`src/rtl/camera_pkg.sv`:
```
// Shared constants for the camera pipeline: main-FSM state codes (also decoded
// by the exposure-time controller), exposure limits and readout counter width.
package camera_pkg;

   localparam logic [1:0] S_IDLE     = 2'b00;
   localparam logic [1:0] S_EXPOSURE = 2'b01;
   localparam logic [1:0] S_READOUT  = 2'b10;

   localparam int EXP_MIN = 2;
   localparam int EXP_MAX = 30;

   // Holds 2L-1 = 31 at G_SETTLE = G_ADC_HIGH = 7, so the count never wraps
   localparam int RC_W = 5;

endpackage

```
`src/rtl/camera_readout_seq.sv`:
```
// Two-row readout sequencer: for each row, NRE low for settle + ADC pulse + hold,
// then one cycle released; o_Done marks the final count of the second row.
module camera_readout_seq
   import camera_pkg::*;
#(
   parameter int G_SETTLE   = 1,
   parameter int G_ADC_HIGH = 1
) (
   input  logic i_Clock,
   input  logic i_Reset,
   input  logic i_Start,
   output logic o_NRE_1,
   output logic o_NRE_2,
   output logic o_ADC,
   output logic o_Done
);

   localparam int L = G_SETTLE + G_ADC_HIGH + 2;
   localparam logic [RC_W-1:0] C_L        = RC_W'(L);
   localparam logic [RC_W-1:0] C_LAST     = RC_W'(2 * L - 1);
   localparam logic [RC_W-1:0] C_SETTLE   = RC_W'(G_SETTLE);
   localparam logic [RC_W-1:0] C_ADC_END  = RC_W'(G_SETTLE + G_ADC_HIGH);
   localparam logic [RC_W-1:0] C_HOLD_END = RC_W'(L - 1);

   logic [RC_W-1:0] r_Rc;
   logic            r_Active;
   logic            w_Row2;
   logic [RC_W-1:0] w_Pos;
   logic            w_Low;

   always_ff @(posedge i_Clock) begin
      if (i_Reset) begin
         r_Rc     <= '0;
         r_Active <= 1'b0;
      end else if (i_Start) begin
         r_Rc     <= '0;
         r_Active <= 1'b1;
      end else if (r_Active) begin
         if (r_Rc == C_LAST)
            r_Active <= 1'b0;
         else
            r_Rc <= r_Rc + 1'b1;
      end
   end

   // Position within the current row; both rows share one strobe pattern
   always_comb begin
      w_Row2  = (r_Rc >= C_L);
      w_Pos   = w_Row2 ? (r_Rc - C_L) : r_Rc;
      w_Low   = r_Active && (w_Pos < C_HOLD_END);
      o_NRE_1 = ~(w_Low & ~w_Row2);
      o_NRE_2 = ~(w_Low & w_Row2);
      o_ADC   = r_Active && (w_Pos >= C_SETTLE) && (w_Pos < C_ADC_END);
      o_Done  = r_Active && (r_Rc == C_LAST);
   end

endmodule

```
`src/rtl/camera_main_fsm.sv`:
```
// Top-level camera sequencer IDLE -> EXPOSURE -> READOUT -> IDLE; owns the
// state register and Init edge detect, delegates row timing to the readout sequencer.
module camera_main_fsm
   import camera_pkg::*;
#(
   parameter int G_SETTLE   = 1,
   parameter int G_ADC_HIGH = 1
) (
   input  logic       i_Clock,
   input  logic       i_Reset,
   input  logic       i_Init,
   input  logic [4:0] i_count_time,
   output logic [1:0] o_Main_FSM,
   output logic       o_Erase,
   output logic       o_Expose,
   output logic       o_NRE_1,
   output logic       o_NRE_2,
   output logic       o_ADC,
   output logic       o_Frame_done
);

   logic [1:0] r_State;
   logic [1:0] w_Next;
   logic       r_Init_Prev;
   logic       r_Frame_done;
   logic       w_Start;
   logic       w_Seq_Start;
   logic       w_NRE_1;
   logic       w_NRE_2;
   logic       w_ADC;
   logic       w_Done;

   assign w_Start     = i_Init & ~r_Init_Prev;
   assign w_Seq_Start = (r_State == S_EXPOSURE) && (i_count_time == 5'd0);

   camera_readout_seq #(
      .G_SETTLE   (G_SETTLE),
      .G_ADC_HIGH (G_ADC_HIGH)
   ) u_readout (
      .i_Clock (i_Clock),
      .i_Reset (i_Reset),
      .i_Start (w_Seq_Start),
      .o_NRE_1 (w_NRE_1),
      .o_NRE_2 (w_NRE_2),
      .o_ADC   (w_ADC),
      .o_Done  (w_Done)
   );

   always_ff @(posedge i_Clock) begin
      if (i_Reset) begin
         r_State      <= S_IDLE;
         r_Init_Prev  <= 1'b0;
         r_Frame_done <= 1'b0;
      end else begin
         r_State      <= w_Next;
         r_Init_Prev  <= i_Init;
         r_Frame_done <= (r_State == S_READOUT) && w_Done;
      end
   end

   // Starts outside IDLE are dropped; encoding 11 falls back to IDLE
   always_comb begin
      w_Next = S_IDLE;
      case (r_State)
         S_IDLE:     w_Next = w_Start ? S_EXPOSURE : S_IDLE;
         S_EXPOSURE: w_Next = (i_count_time == 5'd0) ? S_READOUT : S_EXPOSURE;
         S_READOUT:  w_Next = w_Done ? S_IDLE : S_READOUT;
         default:    w_Next = S_IDLE;
      endcase
   end

   always_comb begin
      o_Main_FSM   = r_State;
      o_Expose     = (r_State == S_EXPOSURE);
      o_Erase      = (r_State != S_EXPOSURE) && (r_State != S_READOUT);
      o_NRE_1      = (r_State == S_READOUT) ? w_NRE_1 : 1'b1;
      o_NRE_2      = (r_State == S_READOUT) ? w_NRE_2 : 1'b1;
      o_ADC        = (r_State == S_READOUT) ? w_ADC : 1'b0;
      o_Frame_done = r_Frame_done;
   end

endmodule

```
`config.mk`:
```
export PLATFORM = asap7
export DESIGN_NAME = camera_main_fsm
export DESIGN_NICKNAME = d
export VERILOG_FILES = /design/src/rtl/camera_pkg.sv /design/src/rtl/camera_readout_seq.sv /design/src/rtl/camera_main_fsm.sv
export SDC_FILE = /design/constraint.sdc
export NUM_CORES = 1
export LEC_CHECK = 0
export BUFFER_PORTS_ARGS = -buffer_cell BUFx2_ASAP7_75t_R
export CAP_MARGIN = 20
export CORE_AREA = 3 3 7.1 7.3
export CORNER = TC
export DETAILED_ROUTE_END_ITERATION = 6
export DIE_AREA = 0 0 10.1 10.3
export HOLD_SLACK_MARGIN = 15.0
export PLACE_DENSITY = 0.76
export REMOVE_ABC_BUFFERS = 1
export SETUP_SLACK_MARGIN = 40.0
export SYNTH_ARGS = -nofsm -noshare
export SYNTH_HDL_FRONTEND = slang
export SYNTH_SLANG_ARGS = --single-unit
export TNS_END_PERCENT = 20
```
`constraint.sdc`:
```
# times in ps, capacitances in fF
create_clock -name i_Clock -period 240 [get_ports i_Clock]
set_input_delay 24 -clock i_Clock [delete_from_list [all_inputs] [get_ports i_Clock]]
set_output_delay 24 -clock i_Clock [all_outputs]
set_load 1 [all_outputs]
```
; Word level (Yosys, flattened, before mapping)
; Index checks and enable logic that the tools add are counted.
[word_totals]
regBits = 10
elab_cells = 46
[classes]
n_addsub = 2
n_lt_le_gt_ge = 4
n_eq_ne = 5
mux = 11
bitwise = 8
reduce_logical = 11
[ops]
columns = op, count
row1 = "< comparator 5 x 2 -> 1 bit, second input constant", 2
row2 = logical AND 1 bit, 7
row3 = 2-to-1 mux 1 bit, 7
row4 = case mux 2 bit (3 select lines), 1
row5 = "adder 5 x 1 -> 5 bit, second input constant", 1
row6 = "equality test 5 x 3 -> 1 bit, second input constant", 1
row7 = ">= comparator 5 x 1 -> 1 bit, second input constant", 1
row8 = ">= comparator 5 x 3 -> 1 bit, second input constant", 1
row9 = zero test 5 bit, 1
row10 = 2-to-1 mux 5 bit, 1
row11 = NOT 1 bit, 5
row12 = "subtractor 5 x 3 -> 5 bit, second input constant", 1
row13 = 2-to-1 mux 2 bit, 2
row14 = AND 1 bit, 3
row15 = "equality test 2 x 1 -> 1 bit, second input constant", 1
row16 = "equality test 2 bit, second input constant", 1
row17 = zero test 2 bit, 1
row18 = "!= test 2 x 1 -> 1 bit, second input constant", 1
row19 = "!= test 2 bit, second input constant", 1
row20 = AND reduction 2 bit, 1
row21 = OR reduction 2 bit, 1

; Depth between registers and ports, before layout
; Gate-level depths: netlist of run 1.
[depth]
ltp_word = 7
depth_mapped = 4
depth_no_buf = 3

; By module
; A second synthesis of run 1 with hierarchy kept.
[unflattened]
hier_cells = 65
hier_area_um2 = 7.990
[modules_own_cells]
columns = module, n_inst, cells_per_inst, area_each_um2
row1 = camera_readout_seq, 1, 41, 5.088
row2 = camera_main_fsm, 1, 24, 2.901

; Worst setup path before layout of run 1
; Ideal clock, no wire load.
[synth_path]
path_kind = register to output
startpoint = register r_State[0] (netlist: o_Main_FSM[0])
endpoint = output o_NRE_1
arrival_ps = 180.1
required_time_ps = 216.0
setup_slack_ps = 35.9
stages_incl_launch_ff = 4
path_buffers = 0
path_cell_list = DFFHQNx1 > INVx1 > OR4x1 > OR3x1
[synth_via]
elab_chain_cells = 2
[synth_rtl]
columns = item, line
row1 = start: declaration, camera_main_fsm.sv:22  ; logic [1:0] r_State;
row2 = start signal: assignment, camera_main_fsm.sv:55  ; r_State <= w_Next;
row3 = equality test 2 bit, camera_main_fsm.sv:76  ; o_NRE_1 = (r_State == S_READOUT) ? w_NRE_1 : 1'b1;
row4 = 2-to-1 mux 1 bit, camera_main_fsm.sv:76
row5 = end: declaration, camera_main_fsm.sv:16  ; output logic o_NRE_1,
; Every way passes these cells.

; Worst setup path after layout of run 1
[layout_path]
startpoint = register r_State[0] (netlist: o_Main_FSM[0])
endpoint = output o_NRE_2
[layout_via]
elab_chain_cells = 2
[layout_rtl]
columns = item, line
row1 = equality test 2 bit, camera_main_fsm.sv:77  ; o_NRE_2 = (r_State == S_READOUT) ? w_NRE_2 : 1'b1;
row2 = 2-to-1 mux 1 bit, camera_main_fsm.sv:77
row3 = end: declaration, camera_main_fsm.sv:17  ; output logic o_NRE_2,
; Every way passes these cells.

==> results of run 1 <==
[report_power, final]
group          internal [W]  switching [W]
Combinational    0.00000672     0.00000457
Clock             0.0000129      0.0000154
Sequential        0.0000502    0.000000578
Total             0.0000698      0.0000205
[tightest hold or removal path, stage by stage]
cell and delay [ps]:
BUFx2 15, BUFx2 18, AND2x2 19
[cells in the final DEF (no fill, tap or decap), types with 4 or more instances in the layout]
cell type,synthesis,layout
AND3x1,5,5
OR3x1,4,4
OA21x2,4,4
BUFx2,0,17
INVx1,7,6
DFFHQNx1,10,10
BUFx3,0,12
AND2x2,4,4
[per-stage QoR]
stage	cells	area [sq um]
floorplan	58	7.60
global placement	108	10.0
detailed placement	108	10.0
CTS	116	10.7
global route	117	10.8
finish	117	10.8
[state kept, by name, summed over array words and instances, names as in the netlist]
signal and flops:
u_readout.r_Rc 5, o_Main_FSM 2, o_Frame_done 1, r_Init_Prev 1
u_readout.r_Active 1
[timing repair]
| item | in CTS | in global routing |
|---|---|---|
| hold buffers | 3 | 0 |
| endpoints found under the hold margin | 2 | 0 |
| resized for setup | 4 | 1 |
| endpoints found under the setup margin | 4 | 4 |
| pin swaps | 4 | 4 |
| setup buffers | 2 | 1 |
[per-layer routing]
| metal | GRT usage, % | wire [um] | vias up | part of all wire [%] |
|---|---|---|---|---|
| M5 | 1.44 | 8 | 0 | 4.7 |
| M4 | 1.77 | 27 | 7 | 16 |
| M1 | - | - | 262 | - |
| M7 | 0 | 0 | - | 0 |
| M3 | 3.46 | 70 | 22 | 41 |
| M6 | 0 | 0 | 0 | 0 |
| M2 | 3.68 | 65 | 304 | 38 |
[cell families after synthesis]
family	after synthesis	share of synthesized area, %
AND/OR/NAND/NOR	27	34.7
flip-flops	10	37.7
XOR/XNOR	1	2.07
AO/OA/AOI/OAI	12	19.0
buffers and inverters	9	6.59
[cell type report]
type / instances / area [sq um] / share of cell area [%]
clock buffers: 3 / 0.219 / 2.03
inverters: 8 / 0.379 / 3.52
multi-input cells: 40 / 4.32 / 40.1
flip-flops and latches: 10 / 2.92 / 27.1
well taps: 30 / 0.875 / 8.12
repair buffers: 26 / 2.07 / 19.2
[path summary, 6_finish.rpt]
| path | startpoint | end | slack, ps | cells after the start |
|---|---|---|---|---|
| worst max register to register | u_readout.r_Rc[2] | o_Main_FSM[1] | 45 | 3 |
| worst min register to register | o_Main_FSM[1] | o_Main_FSM[0] | 78 | 2 |
| worst max-delay path | o_Main_FSM[0] | o_NRE_2 | 5 | 4 |
| worst min-delay path | i_Init | r_Init_Prev | 23 | 3 |
==> impl_results.md, run 1 <==
* Status: finished clean
* Fill count at 98
* Die X-Extent at 10.1 um
* Register bit total from synthesis at 10
* Number of global-route vias before repair at 619
* CP Max Fanout at 4
* Fin util at 65.7%
* Worst-path cell chain: INVx2, OR4x1, OR3x1, BUFx3
* Worst Skew at 2.14 ps
* Crit path DAT at 211 ps
* Setup crit end kind: output pin
* Clk Latency, worst-skew pair at 38 ps
* Drt pass-1 iters at 2
* Register area share after synthesis at 37.7%
* IO Count at 16
* Global-route usage over all layers at 2.07%
* Initial Utilization at 47.2%
* Worst relative slew slack at 83.4%
* Slew @ Worst Pin at 53.0 ps
* Rows at 15
* Power Density at 8390 nW/um^2
* Synth cell types at 21
* Worst setup margin at 5.37 ps
* Startpoint Class: flip-flop
* CTS tree: built
* Worst vdd ir at 2950 uV
* Die Footprint at 104 sq um
* DRT antenna net count at 0
* Vias per cell at 5.09
* HP Class: in2reg
* RD Place Congestion at 0.463
* Worst path top cell family by delay: simple AND/OR/NAND/NOR gates
* Dpl ws at 38.8 ps
* Core Box Area at 16.4 sq um
* Hold WS at 23.1 ps
* Count leader, synth: DFFHQNx1
* Via count at 595
* Share of cells above drive strength 1 at 52.9%
* Clock Path Buffers at 2
* Area Growth Syn to Fin at 39.2%
* Period utilisation layout at 97.8%
* Synth top area share at 37.7%
* Max-slew violations at 0
* Ys Warns at 1
* Number of diodes at 0
* LEAKAGE at 10.3 nW
* Worst stage delay on the critical path at 60 ps
* Wire length of the first global-routing pass at 273 um
* Largest net degree at the start of global routing at 8
* TritonCTS Buffers at 3
* Hold Violations, Final at 0
* Setup violations, final at 0
* TritonCTS Sinks at 10
* Worst Path Buf+Inv at 2
* H-tree lvl count at 1
* RSZ-0062 raised after global routing: yes
* Top_reg_cell synth: DFFHQNx1
* Remaining global-route overflow at 0
* Gate Count Post-Synth at 59
* Setup_tns at 0 ps
* Worst path required time at 216 ps
* Register clock-pin slew on the reported worst setup and hold paths at 18 ps
* WL/cell at 1.46 um
* CTS Root Cell: BUFx2
* Initial DRC Count at 18
* Routed WL at 171 um
* Async set-reset flop share out of synthesis at 0%
* Port bufs at 15
* DRC at 0
* Synth cell count leaders: 10 x DFFHQNx1, 7 x INVx1, 5 x AND3x1
* MaxCap Viol Count at 0
* Final min period at 235 ps
* Slowest stage cell, crit path: DFFHQNx1
* Area contributors post-synth: DFFHQNx1 38%, NOR3x1 6.2%, AND3x1 5.6%
* Total chip power at 0.0000904 W
* Nets at 97
* Die extent in y at 10.3 um
* Setup CP Type: reg2out
* F_max at 4260 MHz
* Avg Cell Area, Syn at 0.131 sq um
* Cell Area, Synth at 7.74 sq um
* Dpl hpwl at 144 um
* Largest area contributor in the netlist: DFFHQNx1
Power figures use the tool's default switching activity.
==> run 2: changes to the inputs <==
--- a/config.mk
+++ b/config.mk
@@ -7,10 +7,10 @@
 export LEC_CHECK = 0
 export BUFFER_PORTS_ARGS = -buffer_cell BUFx2_ASAP7_75t_R
 export CAP_MARGIN = 20
-export CORE_AREA = 3 3 7.1 7.3
+export CORE_AREA = 0.5 0.5 4.6 4.8
 export CORNER = TC
 export DETAILED_ROUTE_END_ITERATION = 6
-export DIE_AREA = 0 0 10.1 10.3
+export DIE_AREA = 0 0 5.1 5.3
 export HOLD_SLACK_MARGIN = 15.0
 export PLACE_DENSITY = 0.76
 export REMOVE_ABC_BUFFERS = 1
==> run 2 against run 1 <==
  * Via count grew 5.0%
  * Utilization grew 0.53 points
  * Non-clock buffer count is the same
  * Sequential cell count is the same
  * Die area shrank 74%
  * Clock power grew 35%
  * Clock-buffer cell count grew 1
  * Critical path depth grew 1
  * Power grew 12%
  * Sequential share of layout area shrank 0.22 points
  * Fmax shrank 1.4%
  * Clock skew grew 0.92 ps
  * Critical path type unchanged
  * Critical endpoint is now o_ADC
==> impl_results.md, run 2 (same netlist as run 1, synthesis figures left out) <==
* Number of diodes at 0 (unchanged)
* Reg-to-reg critical path startpoint: u_readout.r_Rc[0]
* RD Place Congestion at 0.513 (+11%)
* Biggest register: u_readout.r_Rc
* Commonest non-fill, non-tap cell in the layout: BUFx2
* CTS Root Cell: BUFx2
* Startpoint Class: flip-flop
* Worst vdd ir at 2540 uV (-14%)
* Nets at 97 (unchanged)
* WL/cell at 1.16 um (-21%)
* Wire length of the first global-routing pass at 225 um (-18%)
* Initial Utilization at 47.2% (unchanged)
* Placed cells at 107 (-0.93%)
* Worst path top cell family by delay: simple AND/OR/NAND/NOR gates
* Slowest stage cell, crit path: DFFHQNx1
* Routed WL at 137 um (-20%)
* Max reg flops at 5 (unchanged)
* Worst relative slew slack at 83.5% (+0.098 points)
* Rows at 15 (unchanged)
* DRC at 0 (unchanged)
* Hold wc startpoint: i_Init
* Post-Layout Cell Count at 118 (+0.85%)
* TritonCTS Buffers at 3 (unchanged)
* Critical R2R Capture: o_Main_FSM[1]
* LEAKAGE at 10.3 nW (-0.71%)
* Dpl ws at 40.0 ps (+1.15 ps)
* HP Class: in2reg
* Power Density at 9280 nW/um^2 (+11%)
* Period utilisation layout at 99.2% (+1.4 points)
* Setup violations, final at 0 (unchanged)
* Setup crit end kind: output pin
* Crit path DAT at 214 ps (+3 ps)
* Die extent in y at 5.30 um (-49%)
* Fin util at 66.2% (+0.53 points)
* Path depth of the worst reg2reg path at 3 (unchanged)
* Hold Violations, Final at 0 (unchanged)
* Setup CP Type: reg2out
* Hold Path Depth at 3 (unchanged)
* MaxCap Viol Count at 0 (unchanged)
* R2r setup slk at 45 ps (about the same)
* IO Count at 16 (unchanged)
* TritonCTS Sinks at 10 (unchanged)
* Commonest non-fill, non-tap cells in the layout: 19 x BUFx2, 10 x DFFHQNx1, 10 x BUFx3
* Status: finished clean
* Initial DRC Count at 3 (-15)
* Number of global-route vias before repair at 592 (-4.4%)
* Global-route usage over all layers at 7.28% (+5.2 points)
* F_max at 4200 MHz (-1.4%)
* Drt pass-1 iters at 2 (unchanged)
* Register clock-pin slew on the reported worst setup and hold paths at 22 ps (+3 ps)
* Clock Path Buffers at 2 (unchanged)
* Share of cells above drive strength 1 at 53.4% (+0.54 points)
* Area Growth Syn to Fin at 40.3%
* Dpl hpwl at 104 um (-28%)
* Remaining global-route overflow at 0 (unchanged)
* Worst setup margin at 1.97 ps (-3.40 ps)
* RSZ-0062 raised after global routing: yes
* Slew @ Worst Pin at 52.7 ps (-0.312 ps)
* Worst stage delay on the critical path at 59 ps (about the same)
* Core Box Area at 16.4 sq um (unchanged)
* Largest net degree at the start of global routing at 8 (unchanged)
* Final min period at 238 ps (+3.40 ps)
* Max-slew violations at 0 (unchanged)
* CP Max Fanout at 3 (-1)
* Worst Path Buf+Inv at 2 (unchanged)
* Worst Skew at 3.06 ps (+0.921 ps)
* Clk Latency, worst-skew pair at 40 ps (+2 ps)
* Via count at 625 (+5.0%)
* Most common cell on crit path: BUFx3
* Worst Hold Path EP: r_Init_Prev
* Worst-path cell chain: NAND2x1, OR4x1, BUFx3, NOR2x1, BUFx3
* Worst path required time at 216 ps (about the same)
* Die X-Extent at 5.10 um (-50%)
* Die Footprint at 27.0 sq um (-74%)
* CTS tree: built
* H-tree lvl count at 1 (unchanged)
* Port bufs at 15 (unchanged)
* DRT antenna net count at 0 (unchanged)
* Vias per cell at 5.30 (+4.2%)
==> run 2: layout make-up <==
type / instances / area, sq um
Clock buffer: 4 / 0.335
Fill cell: 98 / 5.54
Inverter: 8 / 0.379
Multi-Input combinational cell: 40 / 4.32
Sequential cell: 10 / 2.92
Tap cell: 30 / 0.875
Timing Repair Buffer: 26 / 2.04
==> run 2: worst register-to-register path, stage by stage (launching register included) <==
cell	delay, ps
DFFHQNx1	70
OR4x2	62
OA211x2	37
OA21x2	24
==> run 2: power by group <==
| part | switching, W | internal, W |
|---|---|---|
| logic | 0.00000466 | 0.00000723 |
| registers | 0.000000551 | 0.0000500 |
| clock network | 0.0000179 | 0.0000204 |
| total | 0.0000231 | 0.0000776 |
==> run 2: timing repair <==
item	CTS	global route
endpoints found under the setup margin	4	5
endpoints found under the hold margin	2	0
hold buffers	3	0
setup buffers	3	1
pin swaps	2	3
gates resized for setup	2	1
==> run 2: through the flow <==
step            power, W  hold slack (ps)  cell area, sq um  TNS (ps)
6_report        0.000101             21.1              10.9         0
5_1_grt         0.000103             19.5              10.9     -6.33
2_1_floorplan  0.0000578             20.9              7.60         0
4_1_cts         0.000100             21.2              10.8         0
3_5_place_dp   0.0000626             39.8              9.91         0
3_3_place_gp   0.0000625             39.7              9.91         0
==> run 2: worst max-delay path by stage <==
| stage | cells past startpoint | end | slack [ps] | start |
|---|---|---|---|---|
| 5_1_grt | 5 | o_ADC | -3 | u_readout.r_Rc[4] |
| 2_1_floorplan | 3 | o_NRE_1 | 36 | o_Main_FSM[0] |
| 4_1_cts | 5 | o_ADC | 3 | u_readout.r_Rc[4] |
| 3_3_place_gp | 4 | o_NRE_2 | 39 | u_readout.r_Rc[3] |
| 6_report | 5 | o_ADC | 2 | u_readout.r_Rc[4] |
| 3_5_place_dp | 4 | o_NRE_2 | 40 | u_readout.r_Rc[3] |
==> run 2: metal layers <==
metal	up-vias	global-route usage, %	wire length [um]
M7	-	0	0
M6	0	0	0
M5	0	5.32	6
M4	7	2.30	10
M3	34	14.2	68
M2	321	13.9	51
M1	263	-	-
==> run 3: changes to the inputs <==
--- a/config.mk
+++ b/config.mk
@@ -14,7 +14,8 @@
 export HOLD_SLACK_MARGIN = 15.0
 export PLACE_DENSITY = 0.76
 export REMOVE_ABC_BUFFERS = 1
-export SETUP_SLACK_MARGIN = 40.0
+export SETUP_SLACK_MARGIN = 20.0
+export SKIP_CTS_REPAIR_TIMING = 1
 export SYNTH_ARGS = -nofsm -noshare
 export SYNTH_HDL_FRONTEND = slang
 export SYNTH_SLANG_ARGS = --single-unit
==> run 3 against run 2 <==
  * The run now ends with negative setup slack unresolved
  * Sequential share of layout area increased by 0.40 points
  * Register-to-register slack about the same
  * Fmax down 1.9%
  * Critical path depth decreased by 1
  * Critical endpoint is now o_NRE_2
==> impl_results.md, run 3 (same netlist as run 1, synthesis figures left out) <==
* Status: finished with violations
* Failing checks: negative setup slack
* Via count at 614 (-1.8%)
* Vias per cell at 5.29 (about the same)
* Number of global-route vias before repair at 547 (-7.6%)
* WL M2 at 52 um (+2.0%)
* CTS Root Cell: BUFx2
* Placed cells at 107 (unchanged)
* Reg-to-reg critical path startpoint: u_readout.r_Rc[0]
* Global-route usage over all layers at 6.87% (-0.41 points)
* LEAKAGE at 10.0 nW (-2.4%)
* Routed WL at 132 um (-3.6%)
* Crit path DAT at 219 ps (+5 ps)
* Final min period at 243 ps (+4.55 ps)
* Initial DRC Count at 3 (unchanged)
* Port bufs at 15 (unchanged)
* TritonCTS Sinks at 10 (unchanged)
* Setup violations, final at 2 (+2)
* DR WL M4 at 10 um (unchanged)
* Drt pass-1 iters at 2 (unchanged)
* DRT antenna net count at 0 (unchanged)
* Power share of the clock group at 38.5% (+0.5 points)
* DRC at 0 (unchanged)
* Sw power at 0.0000233 W (+0.76%)
* RSZ-0062 raised after global routing: yes
* CTS tree: built
* Clock Path Buffers at 2 (unchanged)
* Number of diodes at 0 (unchanged)
* CP Max Fanout at 4 (+1)
* Worst setup margin at -2.58 ps (-4.55 ps)
* Max reg flops at 5 (unchanged)
* Initial Utilization at 47.2% (unchanged)
* Die X-Extent at 5.10 um (unchanged)
* Clk Latency, worst-skew pair at 40 ps (about the same)
* Rows at 15 (unchanged)
* Worst Skew at 3.03 ps (-0.0300 ps)
* Max-slew violations at 0 (unchanged)
* Worst vdd ir at 2560 uV (+0.81%)
* Power Density at 9370 nW/um^2 (+0.95%)
* Comb pwr share at 11.0% (-0.8 points)
* Slew @ Worst Pin at 52.3 ps (-0.375 ps)
* H-tree lvl count at 1 (unchanged)
* TritonCTS Buffers at 3 (unchanged)
* Core Box Area at 16.4 sq um (unchanged)
* Remaining global-route overflow at 0 (unchanged)
* Worst path required time at 216 ps (about the same)
* Period utilisation layout at 101% (+1.9 points)
* Startpoint Class: flip-flop
* Worst relative slew slack at 83.7% (+0.12 points)
* Routed wl M3 at 62 um (-8.8%)
* Share of cells above drive strength 1 at 52.3% (-1.1 points)
* MaxCap Viol Count at 0 (unchanged)
* RD Place Congestion at 0.513 (unchanged)
* Wire length of the first global-routing pass at 211 um (-6.2%)
* Commonest non-fill, non-tap cell in the layout: BUFx2
* Setup crit end kind: output pin
* Die extent in y at 5.30 um (unchanged)
* Post-Layout Cell Count at 116 (-1.7%)
* IO Count at 16 (unchanged)
* Hold wc startpoint: i_Init
* Sw Share at 23.2% (+0.30 points)
* Die Footprint at 27.0 sq um (unchanged)
* Reg power frac at 50.4% (+0.2 points)
* F_max at 4120 MHz (-1.9%)
* Hold WS at 20.8 ps (-0.282 ps)
* Biggest register: u_readout.r_Rc
* Commonest non-fill, non-tap cells in the layout: 18 x BUFx2, 10 x DFFHQNx1, 9 x BUFx3
* Hold Violations, Final at 0 (unchanged)
* Dpl hpwl at 104 um (unchanged)
* Area Growth Syn to Fin at 38.2%
* HP Class: in2reg
* Nets at 95 (-2.1%)
* Setup CP Type: reg2out
* Register clock-pin slew on the reported worst setup and hold paths at 22 ps (about the same)
* WL/cell at 1.14 um (-2.0%)
* Largest net degree at the start of global routing at 8 (unchanged)
* Worst setup startpoint: u_readout.r_Rc[4]
* Int Power at 0.0000769 W (-0.92%)
==> run 3: final timing paths <==
path              endpoint  slack (ps)  cells past startpoint
max                o_NRE_2          -3                      4
min            r_Init_Prev          21                      3
max reg2reg  o_Main_FSM[1]          45                      3
min reg2reg  o_Main_FSM[0]          60                      1
==> run 3: power groups by stage <==
stage	clock, W	combinational, W	sequential, W
after floorplan	0	0.00000480	0.0000530
after global placement	0	0.0000101	0.0000524
after detailed placement	0	0.0000101	0.0000525
after CTS	0.0000384	0.0000101	0.0000505
after global routing	0.0000401	0.0000116	0.0000506
final	0.0000386	0.0000110	0.0000505
==> run 3: per-stage QoR <==
stage / cell area (sq um) / total power (W) / TNS (ps) / setup WS (ps) / utilization [%]
2_1_floorplan: 7.60 / 0.0000578 / 0 / 35.9 / -
3_3_place_gp: 9.91 / 0.0000625 / 0 / 39.3 / 60.4
3_5_place_dp: 9.91 / 0.0000626 / 0 / 40.0 / 60.4
4_1_cts: 10.2 / 0.0000990 / -14.4 / -7.43 / 62.5
5_1_grt: 10.7 / 0.000102 / -15.2 / -7.91 / 65.2
6_report: 10.7 / 0.000100 / -4.43 / -2.58 / 65.2
==> run 3: area by class of cell <==
type | instances | area [sq um]
Fill cell | 98 | 5.70
Tap cell | 30 | 0.875
Sequential cell | 10 | 2.92
Multi-Input combinational cell | 40 | 4.32
Timing Repair Buffer | 24 | 1.88
Clock buffer | 4 | 0.335
Inverter | 8 | 0.379
==> run 3: critical path, stage by stage, from the launching register on <==
cell	delay [ps]
DFFHQNx1	59
NAND2x1	16
OR4x1	51
OR3x1	33
BUFx3	19
==> run 3: routing by layer <==
layer | part of all wire, % | up-vias | GRT usage, %
M5 | 4.5 | 0 | 5.32
M1 | - | 259 | -
M3 | 47 | 34 | 12.5
M6 | 0 | 0 | 0
M2 | 39 | 314 | 13.9
M4 | 7.6 | 7 | 2.30
M7 | 0 | - | 0
